## config.mk

```make
export PLATFORM = ihp-sg13g2
export DESIGN_NAME = mem_access_unit
export DESIGN_NICKNAME = d
export VERILOG_FILES = /design/src/rtl/mem_access_pkg.sv /design/src/rtl/mem_access_unit.sv
export SDC_FILE = /design/constraint.sdc
export NUM_CORES = 1
export LEC_CHECK = 0
export BUFFER_PORTS_ARGS = -buffer_cell sg13g2_buf_2
export CAP_MARGIN = 20
export CORE_MARGIN = 20
export CORE_UTILIZATION = 49
export DETAILED_ROUTE_END_ITERATION = 6
export HOLD_SLACK_MARGIN = 0.05
export PLACE_DENSITY = 0.8
export SLEW_MARGIN = 40
export SYNTH_ARGS = -nofsm -noshare
export SYNTH_HDL_FRONTEND = slang
export SYNTH_SLANG_ARGS = --single-unit
```

## constraint.sdc

```tcl
create_clock -name clk -period 1 [get_ports clk]
set_clock_uncertainty 0.05 [all_clocks]
set_input_delay 0.15 -clock clk [delete_from_list [all_inputs] [get_ports clk]]
set_output_delay 0.15 -clock clk [all_outputs]
set_load 0.02 [all_outputs]
```

## src/rtl/mem_access_pkg.sv

```systemverilog
// Shared types for the memory access unit: sequencer states and request size codes.
package mem_access_pkg;

    typedef enum logic [1:0] {
        IDLE  = 2'd0,
        BYTE0 = 2'd1,
        BYTE1 = 2'd2,
        RESP  = 2'd3
    } state_e;

    localparam logic SIZE_BYTE = 1'b0;
    localparam logic SIZE_WORD = 1'b1;

endpackage

```

## src/rtl/mem_access_unit.sv

```systemverilog
// Splits byte/word load-store requests into single-byte memory cycles
// and returns one response pulse per request.
module mem_access_unit
    import mem_access_pkg::*;
#(
    parameter int ADDR_WIDTH = 16,
    parameter bit BIG_ENDIAN = 1'b0
) (
    input  logic                  clk,
    input  logic                  reset_n,
    input  logic                  req_valid,
    output logic                  req_ready,
    input  logic                  req_write,
    input  logic                  req_size,
    input  logic [ADDR_WIDTH-1:0] req_addr,
    input  logic [15:0]           req_wdata,
    output logic                  resp_valid,
    output logic [15:0]           resp_rdata,
    output logic [ADDR_WIDTH-1:0] mem_address,
    output logic [7:0]            mem_write_data,
    output logic                  mem_write_enable,
    input  logic [7:0]            mem_read_data
);

    state_e                state_q, state_d;
    logic                  write_q, write_d;
    logic                  size_q, size_d;
    logic [ADDR_WIDTH-1:0] addr_q, addr_d;
    logic [15:0]           wdata_q, wdata_d;
    logic [15:0]           cap_q, cap_d;
    logic [15:0]           rdata_q, rdata_d;

    logic                  hi_lane;
    logic [7:0]            lane_byte;
    logic [15:0]           cap_next;

    always_ff @(posedge clk or negedge reset_n) begin
        if (!reset_n) begin
            state_q <= IDLE;
            write_q <= 1'b0;
            size_q  <= SIZE_BYTE;
            addr_q  <= '0;
            wdata_q <= '0;
            cap_q   <= '0;
            rdata_q <= '0;
        end else begin
            state_q <= state_d;
            write_q <= write_d;
            size_q  <= size_d;
            addr_q  <= addr_d;
            wdata_q <= wdata_d;
            cap_q   <= cap_d;
            rdata_q <= rdata_d;
        end
    end

    // The second byte cycle always handles the lane the first one did not.
    always_comb begin
        if (state_q == BYTE1) begin
            hi_lane = !BIG_ENDIAN;
        end else begin
            hi_lane = (size_q == SIZE_WORD) && BIG_ENDIAN;
        end
        lane_byte = hi_lane ? wdata_q[15:8] : wdata_q[7:0];
        cap_next  = cap_q;
        if (hi_lane) begin
            cap_next[15:8] = mem_read_data;
        end else begin
            cap_next[7:0] = mem_read_data;
        end
    end

    always_comb begin
        state_d          = state_q;
        write_d          = write_q;
        size_d           = size_q;
        addr_d           = addr_q;
        wdata_d          = wdata_q;
        cap_d            = cap_q;
        rdata_d          = rdata_q;
        req_ready        = 1'b0;
        resp_valid       = 1'b0;
        mem_address      = '0;
        mem_write_data   = 8'h00;
        mem_write_enable = 1'b0;

        case (state_q)
            IDLE: begin
                req_ready = 1'b1;
                if (req_valid) begin
                    write_d = req_write;
                    size_d  = req_size;
                    addr_d  = req_addr;
                    wdata_d = req_wdata;
                    cap_d   = '0;
                    state_d = BYTE0;
                end
            end
            BYTE0, BYTE1: begin
                mem_address = (state_q == BYTE1) ? addr_q + ADDR_WIDTH'(1) : addr_q;
                if (write_q) begin
                    mem_write_enable = 1'b1;
                    mem_write_data   = lane_byte;
                end else begin
                    cap_d = cap_next;
                end
                if (state_q == BYTE0 && size_q == SIZE_WORD) begin
                    state_d = BYTE1;
                end else begin
                    // Result register only changes as the access completes.
                    rdata_d = write_q ? 16'h0000 : cap_next;
                    state_d = RESP;
                end
            end
            RESP: begin
                resp_valid = 1'b1;
                state_d    = IDLE;
            end
            default: state_d = IDLE;
        endcase
    end

    assign resp_rdata = rdata_q;

endmodule

```

==> impl_metrics.toml <==
[critical_path]
critical_path_arrival_ns = 1.37
slowest_delay_ns = 0.22
critPathSlowestCell = "dfrbpq_1"
path_buf_inv = 3
cpLargestDelayFamily = "buffers and inverters"
crit_type = "reg2out"
startpoint = "addr_q[3]"
cp.required_ns = 0.80
cp_max_fo = 8
worstSetupEndpointType = "primary output"
path_common_cell = "buf_8"
r2r-start = "state_q[1]"
path_cells = "and2_1, nand4_1, buf_4, buf_8, o21ai_1, a21oi_2, buf_8"
cp-start-kind = "flop"

[final_layout]
syn_to_final_growth_pct = 58.3
seq_area_sq_um = 3350
layout_common_cells = "82 x buf_2, 60 x dfrbpq_1, 53 x buf_8, 52 x nand2_1, 50 x mux2_1"
fill_cells = 402
layout-drive-gt1-share_pct = 37.3
mostFrequentLayoutCell = "buf_2"
diodes = 0
fin_nets = 614
multi_input_area_sq_um = 2890

[floorplan]
rows = 29
io_pins = 88
start_util_pct = 50.8
dieArea_sq_um = 23400
core-area_sq_um = 12300
die_x_microns = 153
taps = 0
die_h_microns = 153

[timing]
min_period_ns = 1.57
max_freq_ghz = 0.636
finalSetupViolCount = 87
fanout_violations = 1
slew_headroom_pct = 91.4
finalCritPeriodShare_pct = 157
max_slew.worst_pin.slew_ns = 0.215
post-route-worst-setup-slack_ns = -0.573
rsz0062_at_grt = "true"
tns_ns = -24.07
finalHoldViolCount = 0
maxSlewViolCount = 0

[synthesis]
syn_area_sq_um = 6250
syn_inst = 341
synth_ff_type = "dfrbpq_1"
synth_seq_cells = 68
synthTopCellsByArea = "dfrbpq_1 53%, mux2_1 15%, nand2_1 8.5%"
synth_nets = 386
yosysTopAreaCell = "dfrbpq_1"
yosysWarnings = 1
synth_area_per_cell_sq_um = 18.3
ys_types = 27
synth_top_cell_area_share_pct = 53.3
synth-seq-area-share_pct = 53.3

[clock_network]
numCtsBuffers = 17
insertion_delay_ns = 0.33
clkTransAtPathRegs_ns = 0.03
cts_buffer_depth = 2
h-tree-depth = 4
cts_tree = "built"
clock_sinks = 68
cts_root_buffer = "buf_4"

[drt]
drtIter0Drc = 275
vias = 3603
routed_via_density = 6.22
drcViolationCount = 0
detail_route.wl_per_cell_microns = 30.0
detail_route.first_pass.iterations = 4
metal4_length_microns = 1270
antenna_left = 0
wl_metal3_microns = 6360
wl_metal2_microns = 9750
wl_microns = 17400

[global_routing]
grt_pass1_vias = 3431
grt_use_total_pct = 9.07
grt_pass1_wl_microns = 24100
grt_start_max_net_pins = 17
grt-ovfl-total = 0
antenna_found_initial = 0

[min_path]
hp-start = "req_valid"
hold_class = "in2reg"

[placement]
port_buffers = 87
hpwl_microns = 10700
routabilityCongestion = 0.532

[power]
max-vdd-ir-drop_mv = 13.6
p_total_mw = 15.4
p_leak_nw = 271
p_per_area_nw_per_um2 = 1550

[job]
drv_cap = 0

[status]
failed_checks = "max-fanout violations, negative setup slack"
status = "finished, violations left"
## cell families (layout without fill, tap and decap cells)
kind of cell	count (synthesis)	after routing	share of synthesized area, %
simple gates	111	111	14.7
compound gates	77	77	11.8
flops	68	68	53.3
mux	51	51	14.8
buf+inv	27	265	3.78
xor+xnor	7	7	1.63
## metal layers
metal | global-route usage (%) | share of wire [%]
Metal5 | 0 | 0.14
Metal3 | 12.0 | 37
Metal2 | 25.8 | 56
Metal4 | 0.214 | 7.3
## metrics by stage
step	cell area [sq um]	setup WS (ns)	hold slack [ns]	utilization, %	cells
final	9890	-0.573	0.171	80.3	579
after global routing	9890	-0.663	0.145	80.3	579
after CTS	9450	-0.501	0.145	76.7	571
after detailed placement	7780	-0.162	0.244	63.2	486
after global placement	7780	-0.124	0.233	63.2	486
after floorplan	6390	-0.135	0.197	-	341
## final cells by class
class	count	area share, %
inverters	7	0.477
clock inverters	12	0.660
multi-input cells	246	29.2
flip-flops and latches	68	33.8
clock buffers	17	3.96
repair buffers	229	31.9
## state kept, by name (all words and copies together), names as in the netlist
register and cells:
wdata_q 16, cap_q 16, state_q 2, resp_rdata 16, write_q 1, addr_q 16
size_q 1
## synthesized netlist by cell type (2+ instances only)
cell / count
o21ai_1: 28
nor2b_2: 2
mux2_1: 51
inv_1: 7
nor2_1: 10
nand3_1: 4
buf_2: 7
xor2_1: 2
buf_8: 2
or3_1: 7
xnor2_1: 5
nand4_1: 5
a21oi_1: 31
buf_1: 10
a22oi_1: 16
and2_1: 3
nand2_1: 73
dfrbpq_1: 68
and4_1: 2
## worst paths after layout
path | end | slack (ns) | depth (start not counted)
max reg2reg | wdata_q[7] | -0.23 | 10
min | cap_q[4] | 0.17 | 5
max | mem_address[14] | -0.57 | 7
min in group asynchronous | wdata_q[6] | 0.41 | 2
max in group asynchronous | resp_rdata[2] | 0.23 | 4
min reg2reg | cap_q[14] | 0.25 | 2
## where the power goes
group / switching, mW / internal (mW)
logic: 3.41 / 3.89
clock network: 0.789 / 1.24
registers: 0.579 / 5.47
total: 4.77 / 10.6
## worst min-delay path: stages
cell and delay [ns]:
buf_2 0.08, o21ai_1 0.09, buf_4 0.13, nand2_2 0.04, o21ai_1 0.04
## what timing repair did
action,CTS,global route
pin swaps,18,27
setup endpoints to repair,76,94
setup buffers,16,13
hold buffers,43,0
hold endpoints to repair,54,0
gates resized for setup,54,55
No activity file was read; power rests on OpenSTA's default activity.
